===== src/rtl/midi_tx.sv =====
// midi_tx: MIDI OUT serializer. Takes one 1-3 byte MIDI message per
// valid/ready handshake and sends it as back-to-back 8N1 frames, LSB first,
// at CLK_HZ/BAUD clocks per bit. The line idles high.
//
// Optional feature: define MIDI_RUNNING_STATUS_EN to drop a channel status
// byte that repeats the last one sent (MIDI running status).
//
// Timing:
// - midi_out is registered one cycle behind the FSM state. The start bit
//   therefore appears on the first edge after the accepting edge.
// - byte_done marks the final clock of each stop bit.
// - CLK_HZ/BAUD must be at least 4.
module midi_tx #(
    parameter int CLK_HZ = 48_000_000,
    parameter int BAUD   = 31250
) (
    input  logic       clk,
    input  logic       reset,
    input  logic       msg_valid,
    output logic       msg_ready,
    input  logic [7:0] msg_status,
    input  logic [7:0] msg_data1,
    input  logic [7:0] msg_data2,
    input  logic [1:0] msg_len,
    output logic       midi_out,
    output logic       busy,
    output logic       byte_done
);

    localparam int CLKS_PER_BIT = CLK_HZ / BAUD;
    localparam int CNT_W        = $clog2(CLKS_PER_BIT);
    localparam logic [CNT_W-1:0] CNT_LAST = CNT_W'(CLKS_PER_BIT - 1);

    typedef enum logic [1:0] {
        S_IDLE  = 2'd0,
        S_START = 2'd1,
        S_DATA  = 2'd2,
        S_STOP  = 2'd3
    } state_t;

    state_t           r_state;
    logic [CNT_W-1:0] r_baud_cnt;
    logic [2:0]       r_bit_idx;
    logic [1:0]       r_bytes_left;
    logic             r_out;
    logic             r_byte_done;

    // Byte currently on the wire, plus the (up to) two bytes still queued.
    logic [7:0]       r_shift;
    logic [7:0]       r_q0;
    logic [7:0]       r_q1;

    logic             w_idle;
    logic             w_accept;
    logic             w_baud_last;
    logic             w_load_next;
    logic             w_shift_bit;
    logic [1:0]       w_len_eff;
    logic             w_skip;
    logic [7:0]       w_first;
    logic [7:0]       w_second;
    logic [7:0]       w_third;
    logic [1:0]       w_left;

    assign w_idle      = (r_state == S_IDLE);
    assign w_accept    = msg_valid && w_idle;
    assign w_baud_last = (r_baud_cnt == CNT_LAST);
    assign w_load_next = (r_state == S_STOP) && w_baud_last && (r_bytes_left != 2'd0);
    assign w_shift_bit = (r_state == S_DATA) && w_baud_last;

    // A length of 0 is sent as a single status byte.
    assign w_len_eff = (msg_len == 2'd0) ? 2'd1 : msg_len;

`ifdef MIDI_RUNNING_STATUS_EN
    logic       r_rs_valid;
    logic [7:0] r_rs_status;
    logic       w_is_chan;
    logic       w_is_common;

    assign w_is_chan   = (msg_status >= 8'h80) && (msg_status <= 8'hEF);
    assign w_is_common = (msg_status >= 8'hF0) && (msg_status <= 8'hF7);

    // A lone status byte is never suppressed; only status+data messages can ride running status.
    assign w_skip = r_rs_valid && w_is_chan && (msg_status == r_rs_status) && (w_len_eff != 2'd1);

    // Track the last channel status sent; system common cancels it, real-time leaves it alone.
    always_ff @(posedge clk or negedge reset) begin
        if (!reset) begin
            r_rs_valid  <= 1'b0;
            r_rs_status <= 8'h00;
        end else if (w_accept) begin
            if (w_is_chan) begin
                r_rs_valid  <= 1'b1;
                r_rs_status <= msg_status;
            end else if (w_is_common) begin
                r_rs_valid  <= 1'b0;
            end
        end
    end
`else
    assign w_skip = 1'b0;
`endif

    // When the status byte is suppressed the data bytes move up one slot.
    assign w_first  = w_skip ? msg_data1 : msg_status;
    assign w_second = w_skip ? msg_data2 : msg_data1;
    assign w_third  = msg_data2;
    assign w_left   = w_len_eff - 2'd1 - {1'b0, w_skip};

    // Frame sequencer: start bit, eight data bits, stop bit, then the next queued byte or idle.
    always_ff @(posedge clk or negedge reset) begin
        if (!reset) begin
            r_state      <= S_IDLE;
            r_baud_cnt   <= '0;
            r_bit_idx    <= 3'd0;
            r_bytes_left <= 2'd0;
            r_out        <= 1'b1;
            r_byte_done  <= 1'b0;
        end else begin
            r_byte_done <= 1'b0;
            case (r_state)
                S_IDLE: begin
                    r_out      <= 1'b1;
                    r_baud_cnt <= '0;
                    r_bit_idx  <= 3'd0;
                    if (w_accept) begin
                        r_bytes_left <= w_left;
                        r_state      <= S_START;
                    end
                end
                S_START: begin
                    r_out <= 1'b0;
                    if (w_baud_last) begin
                        r_baud_cnt <= '0;
                        r_bit_idx  <= 3'd0;
                        r_state    <= S_DATA;
                    end else begin
                        r_baud_cnt <= r_baud_cnt + 1'b1;
                    end
                end
                S_DATA: begin
                    r_out <= r_shift[0];
                    if (w_baud_last) begin
                        r_baud_cnt <= '0;
                        if (r_bit_idx == 3'd7) begin
                            r_bit_idx <= 3'd0;
                            r_state   <= S_STOP;
                        end else begin
                            r_bit_idx <= r_bit_idx + 3'd1;
                        end
                    end else begin
                        r_baud_cnt <= r_baud_cnt + 1'b1;
                    end
                end
                S_STOP: begin
                    r_out <= 1'b1;
                    if (w_baud_last) begin
                        r_baud_cnt  <= '0;
                        r_byte_done <= 1'b1;
                        if (r_bytes_left != 2'd0) begin
                            r_bytes_left <= r_bytes_left - 2'd1;
                            r_state      <= S_START;
                        end else begin
                            r_state      <= S_IDLE;
                        end
                    end else begin
                        r_baud_cnt <= r_baud_cnt + 1'b1;
                    end
                end
                default: begin
                    r_out   <= 1'b1;
                    r_state <= S_IDLE;
                end
            endcase
        end
    end

    // Byte datapath: capture the message at acceptance, shift out bits, advance the byte queue.
    always_ff @(posedge clk) begin
        if (w_accept) begin
            r_shift <= w_first;
            r_q0    <= w_second;
            r_q1    <= w_third;
        end else if (w_load_next) begin
            r_shift <= r_q0;
            r_q0    <= r_q1;
        end else if (w_shift_bit) begin
            r_shift <= {1'b0, r_shift[7:1]};
        end
    end

    // Handshake outputs are held inactive during reset; otherwise busy is simply !ready.
    assign msg_ready = reset && w_idle;
    assign busy      = reset && !w_idle;
    assign midi_out  = r_out;
    assign byte_done = r_byte_done;

endmodule


===== config.mk =====
export PLATFORM = ihp-sg13g2
export DESIGN_NAME = midi_tx
export DESIGN_NICKNAME = d
export VERILOG_FILES = /design/src/rtl/midi_tx.sv
export SDC_FILE = /design/constraint.sdc
export NUM_CORES = 1
export LEC_CHECK = 0
export BUFFER_PORTS_ARGS = -buffer_cell sg13g2_buf_2
export CAP_MARGIN = 40
export CORE_MARGIN = 22
export CORE_UTILIZATION = 60
export DETAILED_ROUTE_END_ITERATION = 8
export PLACE_DENSITY = 0.92
export SLEW_MARGIN = 5
export SYNTH_ARGS = -nofsm -noshare
export SYNTH_HDL_FRONTEND = slang
export SYNTH_SLANG_ARGS = --single-unit

===== constraint.sdc =====
create_clock -name clk -period 2 [get_ports clk]
set_input_delay 0.2 -clock clk [delete_from_list [all_inputs] [get_ports clk]]
set_output_delay 0.2 -clock clk [all_outputs]
set_load 0.01 [all_outputs]

Word-level counts from Yosys, hierarchy flattened
Cells that the tools add are included.
{ "totals": {"out_inout_bits": 4, "inputBits": 29, "register_bits": 44, "wordCells": 69} }
{ "classes": {"mux": 26, "addsub": 4, "n_reduce_logical": 19, "eq_ne": 11} }
{ "ops": {"columns": ["op", "n"], "rows": [
  ["8-bit 2-to-1 mux", 5],
  ["11-bit one-hot mux with 2 select lines", 1],
  ["2-bit 2-to-1 mux", 9],
  ["11-bit by 1-bit adder with 11-bit output, second input constant", 1],
  ["11-bit == test, second input constant", 1],
  ["11-bit 2-to-1 mux", 1],
  ["3-bit 2-to-1 mux", 3],
  ["3-bit one-hot mux with 3 select lines", 1],
  ["2-bit one-hot mux with 4 select lines", 1],
  ["1-bit logical AND", 6],
  ["2-bit by 1-bit inequality test with 1-bit output, second input constant", 3],
  ["2-bit inequality test, second input constant", 3],
  ["2-bit nonzero test", 3],
  ["3-bit nonzero test", 2],
  ["5-bit AND reduction", 1],
  ["2-bit == test, second input constant", 2],
  ["2-bit zero test", 2],
  ["2-bit one-hot mux with 2 select lines", 1],
  ["4-bit AND reduction", 1],
  ["2-bit by 1-bit subtractor with 2-bit output, second input constant", 2],
  ["3-bit by 1-bit adder with 3-bit output, second input constant", 1],
  ["3-bit == test, second input constant", 1],
  ["1-bit 2-to-1 mux", 3],
  ["1-bit one-hot mux with 3 select lines", 1],
  ["5 further kinds", 5]
]} }

Longest topological paths before layout
Gate-level depths: netlist of run 1.
{ "depth": {"depth_word": 5, "mapped_depth": 7, "depth_no_buf": 5} }

Worst setup path before layout of run 1
No wires, ideal clock.
{ "synth_path": {"kind": "register -> register", "start": "register r_state[1]", "end": "register r_q0[4]", "path_stages_with_launch": 8, "period_less_slack_ns": 1.322, "setup_time_ns": 0.122, "t_arrival_ns": 1.200, "setup_slack_ns": 0.678, "n_path_buf": 2, "required_time_ns": 1.878, "path_cell_list": "dfrbpq_1 > buf_8 > o21ai_1 > or3_1 > nor4_2 > buf_8 > mux2_1 > mux2_1"} }
{ "synth_between": {"elab_chain_len": 4, "word_cells_on_any_way": 7, "cone_classes": "eq/ne (1); mux (1); reduce/logical (5)"} }
{ "synth_rtl": {"columns": ["item", "line_no", "text"], "rows": [
  ["start, declared", "41", "state_t r_state;"],
  ["start signal, assigned", "113", "r_state <= S_IDLE;"],
  ["start signal, assigned", "128", "r_state <= S_START;"],
  ["start signal, assigned", "136", "r_state <= S_DATA;"],
  ["2-bit == test", "68", "assign w_load_next = (r_state == S_STOP) && w_baud_last && (r_bytes_left != 2'd0);"],
  ["1-bit logical AND (2 in series)", "68", null],
  ["2-bit nonzero test (no line)", null, null],
  ["end signal, assigned", "182", "r_q0 <= w_second;"],
  ["end signal, assigned", "186", "r_q0 <= r_q1;"],
  ["end, declared", "50", "logic [7:0] r_q0;"]
]} }
Several ways; a longest one is shown, not always the timed one.
A chain may end at the register's enable or synchronous reset.

Worst setup path in the final report of run 1
{ "layout_path": {"start": "register r_baud_cnt[0]", "end": "register r_shift[2]"} }
{ "layout_between": {"elab_chain_len": 5, "word_cells_on_any_way": 7, "cone_classes": "eq/ne (1); mux (2); reduce/logical (4)"} }
{ "layout_rtl": {"columns": ["item", "line_no", "text"], "rows": [
  ["start, declared", "42", "logic [CNT_W-1:0] r_baud_cnt;"],
  ["start signal, assigned", "138", "r_baud_cnt <= r_baud_cnt + 1'b1;"],
  ["start signal, assigned", "152", "r_baud_cnt <= r_baud_cnt + 1'b1;"],
  ["start signal, assigned", "167", "r_baud_cnt <= r_baud_cnt + 1'b1;"],
  ["11-bit == test (*)", "67", "assign w_baud_last = (r_baud_cnt == CNT_LAST);"],
  ["1-bit logical AND (2 in series)", "68", null],
  ["8-bit 2-to-1 mux", "184", "end else if (w_load_next) begin"],
  ["8-bit 2-to-1 mux", "180", "if (w_accept) begin"],
  ["end signal, assigned", "181", "r_shift <= w_first;"],
  ["end signal, assigned", "185", "r_shift <= r_q0;"],
  ["end signal, assigned", "188", "r_shift <= {1'b0, r_shift[7:1]};"],
  ["end, declared", "49", "logic [7:0] r_shift;"]
]} }
Every way passes the cells marked *; elsewhere a longest branch is shown, timed or not.

==> results of run 1 <==
[per-layer routing]
metal   up-vias  global-route usage, %  part of all wire, %
Metal5        -                      0                    0
Metal4        0                 0.2413                  1.6
Metal3       14                  8.564                   41
Metal2      658                  15.23                   57
Metal1      856                      -                    -
[path summary, 6_finish.rpt]
check / end / slack, ns / cells past startpoint
setup / recovery: r_shift[2] / 0.60 / 5
setup reg to reg: r_shift[2] / 0.60 / 5
max in group asynchronous: byte_done / 1.50 / 2
hold / removal: r_bytes_left[1] / 0.15 / 3
min in group asynchronous: r_baud_cnt[5] / 0.22 / 1
hold reg to reg: midi_out / 0.28 / 1
[registers in the layout, summed over array words and instances, names as in the netlist]
register	count
r_state	2
midi_out	1
r_bytes_left	2
r_baud_cnt	11
r_bit_idx	3
r_shift	8
byte_done	1
r_q1	8
r_q0	8
[through the flow]
stage	std cells	area (um2)
detailed placement	264	4418
global route	277	4570
finish	277	4570
floorplan	228	4140
CTS	277	4570
global placement	264	4418
[placed cells by master (no fill, tap or decap)]
cell / instances
xnor2_1: 6
buf_4: 9
nand4_1: 1
a221oi_1: 8
a21oi_2: 2
and4_1: 2
nor3_1: 1
nor4_2: 1
and2_1: 3
inv_1: 25
or2_1: 1
a21o_1: 2
dfrbpq_1: 44
buf_1: 11
nor4_1: 3
and3_1: 2
nand2_1: 14
buf_2: 32
nor2_1: 20
or3_1: 3
nand2b_1: 7
o21ai_1: 8
mux2_1: 34
nor2b_1: 2
nand3_1: 3
a21oi_1: 6
tiehi: 24
xor2_1: 3
[power by group]
part,internal [mW],switching [mW],total [mW]
clock,0.171,0.190,0.362
combinational,0.0159,0.0172,0.0332
sequential,1.17,0,1.17
[cell type report]
type	instances	area share, %
inverters	21	2.501
tie cells	24	3.811
repair buffers	43	8.098
multi-input cells	132	35.09
clock inverters	4	0.4764
clock buffers	9	2.858
flip-flops and latches	44	47.16
[logic make-up (layout without fill, tap and decap cells)]
family / Yosys count / in the layout / synth area share (%)
mux: 34 / 34 / 15.53
flops: 44 / 44 / 54.25
xor+xnor: 9 / 9 / 3.288
other cells: 1 / 24 / 0.1826
simple gates: 63 / 63 / 14.06
compound gates: 26 / 26 / 7.489
buf+inv: 28 / 77 / 5.205
[worst reg2reg max path: stages (launching register included)]
cell and delay, ns:
dfrbpq_1 0.24, and4_1 0.22, nand3_1 0.25, nor2_1 0.18, a21oi_2 0.22, mux2_1 0.18
==> summary.txt, run 1 <==
outcome: complete, no violations
vias per inst: 5.516
vias in the first global route: 1629
max-slew violations: 0
clock transition at the registers of the reported paths: 0.05 ns
Initial DRC Count: 90
H-tree depth: 3
CTS sink count: 44
Crit Path Class: reg -> reg
WL Metal3: 2.539 mm
top-area cell type share of the netlist area: 54.25%
Worst setup EP type: flop
Fin Clk Skew: 0.005702 ns
worst setup path start: r_baud_cnt[0]
post-CTS setup repair buffer count: 0
Layout fillers: 285
Final nets: 304
largest net degree at the start of global routing: 9
via count: 1528
Yosys reg bits: 44
Yosys top cell by area: dfrbpq_1
Final period util: 69.89%
Final WS setup: 0.6023 ns
number of synthesis warnings: 1
CTS Buf Count: 9
max-fanout violation count: 0
CP Launch Type: flop
I/O pin count: 33
Netlist cell types: 29
Peak Freq: 0.7155 GHz
initial antenna violation count: 0
DP HPWL: 4.909 mm
critical path, cell by cell: and4_1 > nand3_1 > nor2_1 > a21oi_2 > mux2_1
WHS: 0.1541 ns
DRT antenna net count: 0
Metal2 wire length: 3.558 mm
CP arrival: 1.50 ns
critical path required time: 2.10 ns
Final Total Pwr: 1.568 mW
Cell Pwr Density: 343.0 mW/mm2
post-route minimum period: 1.398 ns
Worst Path Buf+Inv: 0
worst slew margin relative to its limit: 89.89%
final hold violation count: 0
register area share after synthesis: 54.25%
final core utilization: 70.98%
Setup TNS: 0 ns
multi-input logic area: 0.001604 mm2
tapcell count: 0
Area contributors post-synth: dfrbpq_1, mux2_1, nor2_1
Reg area: 0.002156 mm2
Avg Inst Size Synth: 19.38 um2
clock latency on the worst-skew pair: 0.22 ns
Bufs on Longest Clock Path: 2
Synth Cell Area: 0.003974 mm2
Final setup viols: 0
CP max stage delay: 0.25 ns
Die H: 125.4 um
HP Class: in -> reg
WL Metal4: 101 um
Initial Util: 61.71%
r2r startpoint: r_baud_cnt[0]
first-pass GRT wire length: 10.12 mm
GP Congestion: 0.5022
Synth Instances: 205
Remaining Overflow, GRT: 0
worst vdd ir: 3044 uV
Hold Startpoint: msg_len[1]
Post-synth top cells: dfrbpq_1, mux2_1, inv_1
drt drc: 0
share of layout cells above drive strength 1: 15.88%
CP max stage cell: nand3_1
total iterations of the first detailed-routing run: 4
Post-Route WL: 6.199 mm
gr usage total: 5.794%
TritonCTS clock tree: built
Max Fanout on Critical Path: 8
die area: 0.01572 mm2
Buffers on Ports: 32
RSZ-0062 raised after global routing: no
max_cap viols: 0
critical path's top delay family: simple AND/OR/NAND/NOR gates
area growth from synthesis to layout: 15.02%
most frequent cell after synthesis: dfrbpq_1
Die Span X: 125.4 um
pre-CTS WS: 0.6456 ns
diode count: 0
core region area: 0.006439 mm2
CTS-repair resized insts: 0
leakage power: 141.0 nW
Least-Margin Pin Slew: 0.2535 ns
WL/cell: 22.38 um
Root Buffer Master: buf_4
Most used DFF post-synth: dfrbpq_1
FP Rows: 21
hold buffers post-CTS: 0
(Power assumes the default switching activity.)
==> inputs of run 2 (changes only) <==
Settings changed: CORE_UTILIZATION 60 to 51, PLACE_DENSITY 0.92 to 0.84.
Clock period 2 ns to 1.27 ns, I/O delays scaled along.
==> run 2 against run 1 <==
The flow now finishes with violations (negative setup slack); clock skew decreased by 0.0010 ns; worst setup slack got worse by 0.61 ns; cell count increased by 13%; non-clock buffer count increased by 35; count of clock-buffer cells in the layout unchanged; routed wire length increased by 15%; first-iteration DRC count increased by 32%; critical path depth increased by 1; cell area increased by 8.0%; sequential cell count unchanged; critical path type unchanged; highest routed layer unchanged.
==> summary.txt, run 2 (synthesis gave the netlist of run 1 again) <==
I/O pin count: 33 (unchanged)
Hold Startpoint: msg_len[1]
DP HPWL: 5.087 mm (+3.6%)
WL Metal3: 2.757 mm (+8.6%)
final hold violation count: 0 (unchanged)
diode count: 0 (unchanged)
outcome: finished with violations
Fin Clk Skew: 0.004666 ns (-0.001036 ns)
share of layout cells above drive strength 1: 22.12% (+6.2 points)
Max Fanout on Critical Path: 6 (-2)
Die Span X: 132.3 um (+5.5%)
flop2flop setup slack: -0.007 ns (-0.61 ns)
WL Metal4: 219 um (+120%)
hold path cells: 3 (unchanged)
leakage power: 201.1 nW (+43%)
Cell Pwr Density: 501.7 mW/mm2 (+46%)
multi-input logic area: 0.001637 mm2 (+2.0%)
Buffers on Ports: 32 (unchanged)
FP Rows: 23 (+9.5%)
clock transition at the registers of the reported paths: 0.04 ns (about the same)
critical path required time: 1.38 ns (-0.72 ns)
WL/cell: 22.81 um (+1.9%)
core region area: 0.007637 mm2 (+19%)
max_cap viols: 0 (unchanged)
Final Total Pwr: 2.477 mW (+58%)
Initial DRC Count: 119 (+32%)
clock latency on the worst-skew pair: 0.23 ns (about the same)
GP Congestion: 0.4883 (-2.8%)
Least-Margin Pin Slew: 0.2278 ns (-0.02575 ns)
Final period util: 100.5% (+31 points)
Metal2 wire length: 4.140 mm (+16%)
Most flops, register: r_baud_cnt
area growth from synthesis to layout: 24.25%
WHS: 0.06965 ns (-0.08449 ns)
vias per inst: 5.433 (-1.5%)
initial antenna violation count: 0 (unchanged)
Post-DP Area: 0.004541 mm2 (+2.8%)
CP Launch Type: flop
first-pass GRT wire length: 10.49 mm (+3.7%)
number of flip-flops in the largest register: 11 (unchanged)
Post-Route WL: 7.117 mm (+15%)
drt drc: 0 (unchanged)
Peak Freq: 0.7832 GHz (+9.5%)
CTS Buf Count: 9 (unchanged)
Reg area: 0.002170 mm2 (+0.67%)
gr usage total: 5.594% (-0.20 points)
Layout Cells excl Fill: 312 (+13%)
total iterations of the first detailed-routing run: 4 (unchanged)
Remaining Overflow, GRT: 0 (unchanged)
Layout fillers: 363 (+27%)
Final nets: 339 (+12%)
RSZ-0062 raised after global routing: yes
H-tree depth: 3 (unchanged)
Crit Path Class: reg -> reg
Final setup viols: 3 (+3)
hold endpoint: r_bytes_left[1]
max-slew violations: 0 (unchanged)
CTS sink count: 44 (unchanged)
via count: 1695 (+11%)
TritonCTS clock tree: built
CP arrival: 1.39 ns (-0.11 ns)
post-route minimum period: 1.277 ns (-0.1208 ns)
r2r startpoint: r_baud_cnt[9]
Worst setup EP type: flop
vias in the first global route: 1635 (+0.37%)
worst slew margin relative to its limit: 90.92% (+1.0 points)
Initial Util: 52.03% (-9.7 points)
largest net degree at the start of global routing: 9 (unchanged)
Die H: 132.3 um (+5.5%)
Bufs on Longest Clock Path: 2 (unchanged)
Root Buffer Master: buf_4
die area: 0.01750 mm2 (+11%)
hold buffers post-CTS: 0 (unchanged)
pre-CTS WS: -0.01646 ns (-0.6621 ns)
RR Endpoint: r_q0[6]
max-fanout violation count: 0 (unchanged)
Post-Place Cells: 277 (+4.9%)
commonest non-fill, non-tap cell in the layout: buf_2
worst r2r path cells: 6 (+1)
tapcell count: 0 (unchanged)
fin area: 0.004937 mm2 (+8.0%)
Final WS setup: -0.006888 ns (-0.6092 ns)
most frequent cells in the layout: buf_2, dfrbpq_1, buf_1, mux2_1, inv_1
HP Class: in -> reg
violated checks: negative setup slack
DRT antenna net count: 0 (unchanged)
worst vdd ir: 4584 uV (+51%)
-- run 2: cell types whose count changed in the layout (fill, tap and decap cells not counted), moves of 2 or more --
cell      delta
dfrbpq_2     +8
and4_2       +2
and4_1       -2
buf_1       +24
nor4_1       -2
buf_8        +2
buf_2        +6
buf_4        +3
dfrbpq_1     -8
nor4_2       +2
-- run 2: power by group --
group          total, mW  switching, mW  internal [mW]
registers           1.85              0           1.85
clock network      0.574          0.304          0.270
logic             0.0533         0.0278         0.0255
-- run 2: layer usage --
layer	up-vias	track usage, %	share of wire (%)
Metal1	924	-	-
Metal2	731	15.88	58
Metal3	40	7.566	39
Metal4	0	0	3.1
Metal5	-	0	0
-- run 2: stage by stage --
step,util (%),setup TNS (ns)
2_1_floorplan,-,-0.1033
3_3_place_gp,59.47,0
3_5_place_dp,59.47,-0.01646
4_1_cts,62.22,0
5_1_grt,64.65,-0.4606
6_report,64.65,-0.01680
-- run 2: area by class of cell --
type / count / share of cell area [%]
inverters: 21 / 2.315
repair buffers: 78 / 13.97
multi-input cells: 132 / 33.15
tie cells: 24 / 3.528
clock inverters: 4 / 0.4410
clock buffers: 9 / 2.646
flip-flops and latches: 44 / 43.95
-- run 2: critical path, stage by stage (launching register included) --
cell,delay (ns)
dfrbpq_2,0.19
nand2b_1,0.10
or3_1,0.17
nor4_2,0.23
buf_4,0.19
mux2_1,0.17
mux2_1,0.12
-- run 2: how the worst max path moves through the flow --
stage	from	slack [ns]	end
2_1_floorplan	r_state[1]	-0.05	r_q0[4]
3_3_place_gp	r_baud_cnt[0]	0.03	r_bit_idx[1]
3_5_place_dp	r_baud_cnt[0]	-0.02	r_shift[5]
4_1_cts	r_state[0]	0.002	r_shift[5]
5_1_grt	r_baud_cnt[8]	-0.06	r_q0[6]
6_report	r_baud_cnt[9]	-0.007	r_q0[6]
-- run 2: timing repair --
item                                    in CTS  in global routing
pin swaps                                    2                 12
setup buffers                                6                 16
resized for setup                            3                 18
gates cloned                                 0                  0
endpoints found under the hold margin        0                  0
endpoints found under the setup margin       9                 24
==> inputs of run 3 (changes only) <==
Settings changed: CELL_PAD_IN_SITES_DETAIL_PLACEMENT from default to 2, CELL_PAD_IN_SITES_GLOBAL_PLACEMENT from default to 2, CORE_UTILIZATION 51 to 36, PLACE_DENSITY 0.84 to 0.85.
==> run 3 against run 2 <==
The run now ends clean; combinational power increased by 2%; cell area decreased by 2.2%; routed wire length increased by 11%.
==> summary.txt, run 3 (synthesis gave the netlist of run 1 again) <==
max-slew violations: 0 (unchanged)
max_cap viols: 0 (unchanged)
FP Rows: 27 (+17%)
crit-path most repeated cell: mux2_1
final hold violation count: 0 (unchanged)
critical path, cell by cell: o21ai_1 > or3_1 > nor4_2 > buf_2 > mux2_1 > mux2_1
Setup TNS: 0 ns (+0.01680 ns)
clock latency on the worst-skew pair: 0.23 ns (about the same)
tapcell count: 0 (unchanged)
DRT antenna net count: 0 (unchanged)
Post-DP Area: 0.004594 mm2 (+1.2%)
Peak Freq: 0.8015 GHz (+2.3%)
fin area: 0.004826 mm2 (-2.2%)
Least-Margin Pin Slew: 0.2324 ns (+0.004610 ns)
GP Congestion: 0.4904 (+0.43%)
worst slew margin relative to its limit: 90.73% (-0.18 points)
Buffers on Ports: 32 (unchanged)
largest net degree at the start of global routing: 9 (unchanged)
area growth from synthesis to layout: 21.46%
H-tree depth: 3 (unchanged)
Final setup viols: 0 (-3)
critical path required time: 1.38 ns (about the same)
Most flops, register: r_baud_cnt
max-fanout violation count: 0 (unchanged)
Final period util: 98.24% (-2.3 points)
CP Launch Type: flop
outcome: complete, no violations
Bufs on Longest Clock Path: 2 (unchanged)
HP Class: in -> reg
Post-Route WL: 7.904 mm (+11%)
I/O pin count: 33 (unchanged)
die area: 0.02222 mm2 (+27%)
worst vdd ir: 7546 uV (+65%)
CTS Buf Count: 9 (unchanged)
vias per inst: 5.443 (+0.20%)
diode count: 0 (unchanged)
WL/cell: 26.35 um (+16%)
clock transition at the registers of the reported paths: 0.05 ns (about the same)
number of flip-flops in the largest register: 11 (unchanged)
Fin Clk Skew: 0.004345 ns (-0.0003216 ns)
RSZ-0062 raised after global routing: yes
CP max stage delay: 0.22 ns (about the same)
Max Fanout on Critical Path: 6 (unchanged)
Worst Path Buf+Inv: 1 (unchanged)
Worst setup EP type: flop
total iterations of the first detailed-routing run: 4 (unchanged)
Die Span X: 149.1 um (+13%)
commonest non-fill, non-tap cell in the layout: buf_2
gr usage total: 5.167% (-0.43 points)
share of layout cells above drive strength 1: 21.67% (-0.45 points)
Initial DRC Count: 105 (-12%)
initial antenna violation count: 0 (unchanged)
CP max stage cell: dfrbpq_2
Remaining Overflow, GRT: 0 (unchanged)
vias in the first global route: 1864 (+14%)
core region area: 0.01068 mm2 (+40%)
Cell Pwr Density: 515.2 mW/mm2 (+2.7%)
drt drc: 0 (unchanged)
critical path's top delay family: multiplexers
CTS sink count: 44 (unchanged)
most frequent cells in the layout: buf_2, dfrbpq_1, mux2_1, inv_1, buf_1
Initial Util: 37.21% (-15 points)
Root Buffer Master: buf_4
via count: 1633 (-3.7%)
DP HPWL: 6.185 mm (+22%)
leakage power: 380.6 nW (+89%)
TritonCTS clock tree: built
Crit Path Class: reg -> reg
first-pass GRT wire length: 12.36 mm (+18%)
post-route minimum period: 1.248 ns (-0.02919 ns)
CP arrival: 1.36 ns (-0.03 ns)
Die H: 149.1 um (+13%)
Final nets: 327 (-3.5%)
[run 3: cell types whose count changed in the layout (fill, tap and decap cells not counted)]
cell    change
buf_1      -10
buf_2       -1
buf_4       -1
nor2_1      +1
nor2_2      -1
nor4_1      +1
nor4_2      -1
[run 3: routing by layer]
layer   up-vias  share of wire, %  wire [um]  track usage (%)
Metal5        -                 0          0                0
Metal1      897                 -          -                -
Metal2      726                58       4562            13.62
Metal3       10                42       3297            7.769
Metal4        0              0.56         44                0
[run 3: timing repair]
item / CTS / global route
hold buffers: 0 / 0
gates cloned: 0 / 0
setup buffers: 2 / 3
resized for setup: 9 / 7
pin swaps: 2 / 7
setup endpoints to repair: 9 / 22
[run 3: final timing paths]
path	startpoint	end	slack [ns]	cells past startpoint
min in group asynchronous	reset	r_baud_cnt[1]	0.13	1
max	r_state[1]	r_q0[1]	0.02	6
max in group asynchronous	reset	midi_out	0.86	2
max reg2reg	r_state[1]	r_q0[1]	0.02	6
min	msg_len[1]	r_bytes_left[1]	0.07	3
min reg2reg	r_shift[0]	midi_out	0.30	1
[run 3: stage by stage]
| stage | hold WS (ns) | utilization (%) | power (mW) | std cells | worst slack [ns] |
|---|---|---|---|---|---|
| after global placement | 0.2890 | 43.02 | 1.923 | 282 | 0.02280 |
| after detailed placement | 0.2959 | 43.02 | 1.924 | 282 | -0.04909 |
| final | 0.07269 | 45.19 | 2.487 | 300 | 0.02231 |
| after CTS | 0.06504 | 44.78 | 2.509 | 297 | 0.0009651 |
| after floorplan | 0.2240 | - | 1.881 | 228 | -0.05163 |
| after global routing | 0.05698 | 45.19 | 2.572 | 300 | -0.04057 |
[run 3: final cells by class]
class                           count  area, um2
Fill cell                         701       5853
Clock inverter                      4      21.77
Multi-Input combinational cell    132       1622
Inverter                           21      114.3
Tie cell                           24      174.2
Sequential cell                    44       2170
Timing Repair Buffer               66      593.3
Clock buffer                        9      130.6
[run 3: power by group]
group / total (mW) / internal [mW] / switching, mW
clock: 0.584 / 0.270 / 0.314
sequential: 1.85 / 1.85 / 0
combinational: 0.0546 / 0.0255 / 0.0290
[run 3: tightest hold or removal path: stages]
cell and delay, ns:
buf_2 0.06, nand2_1 0.04, o21ai_1 0.05
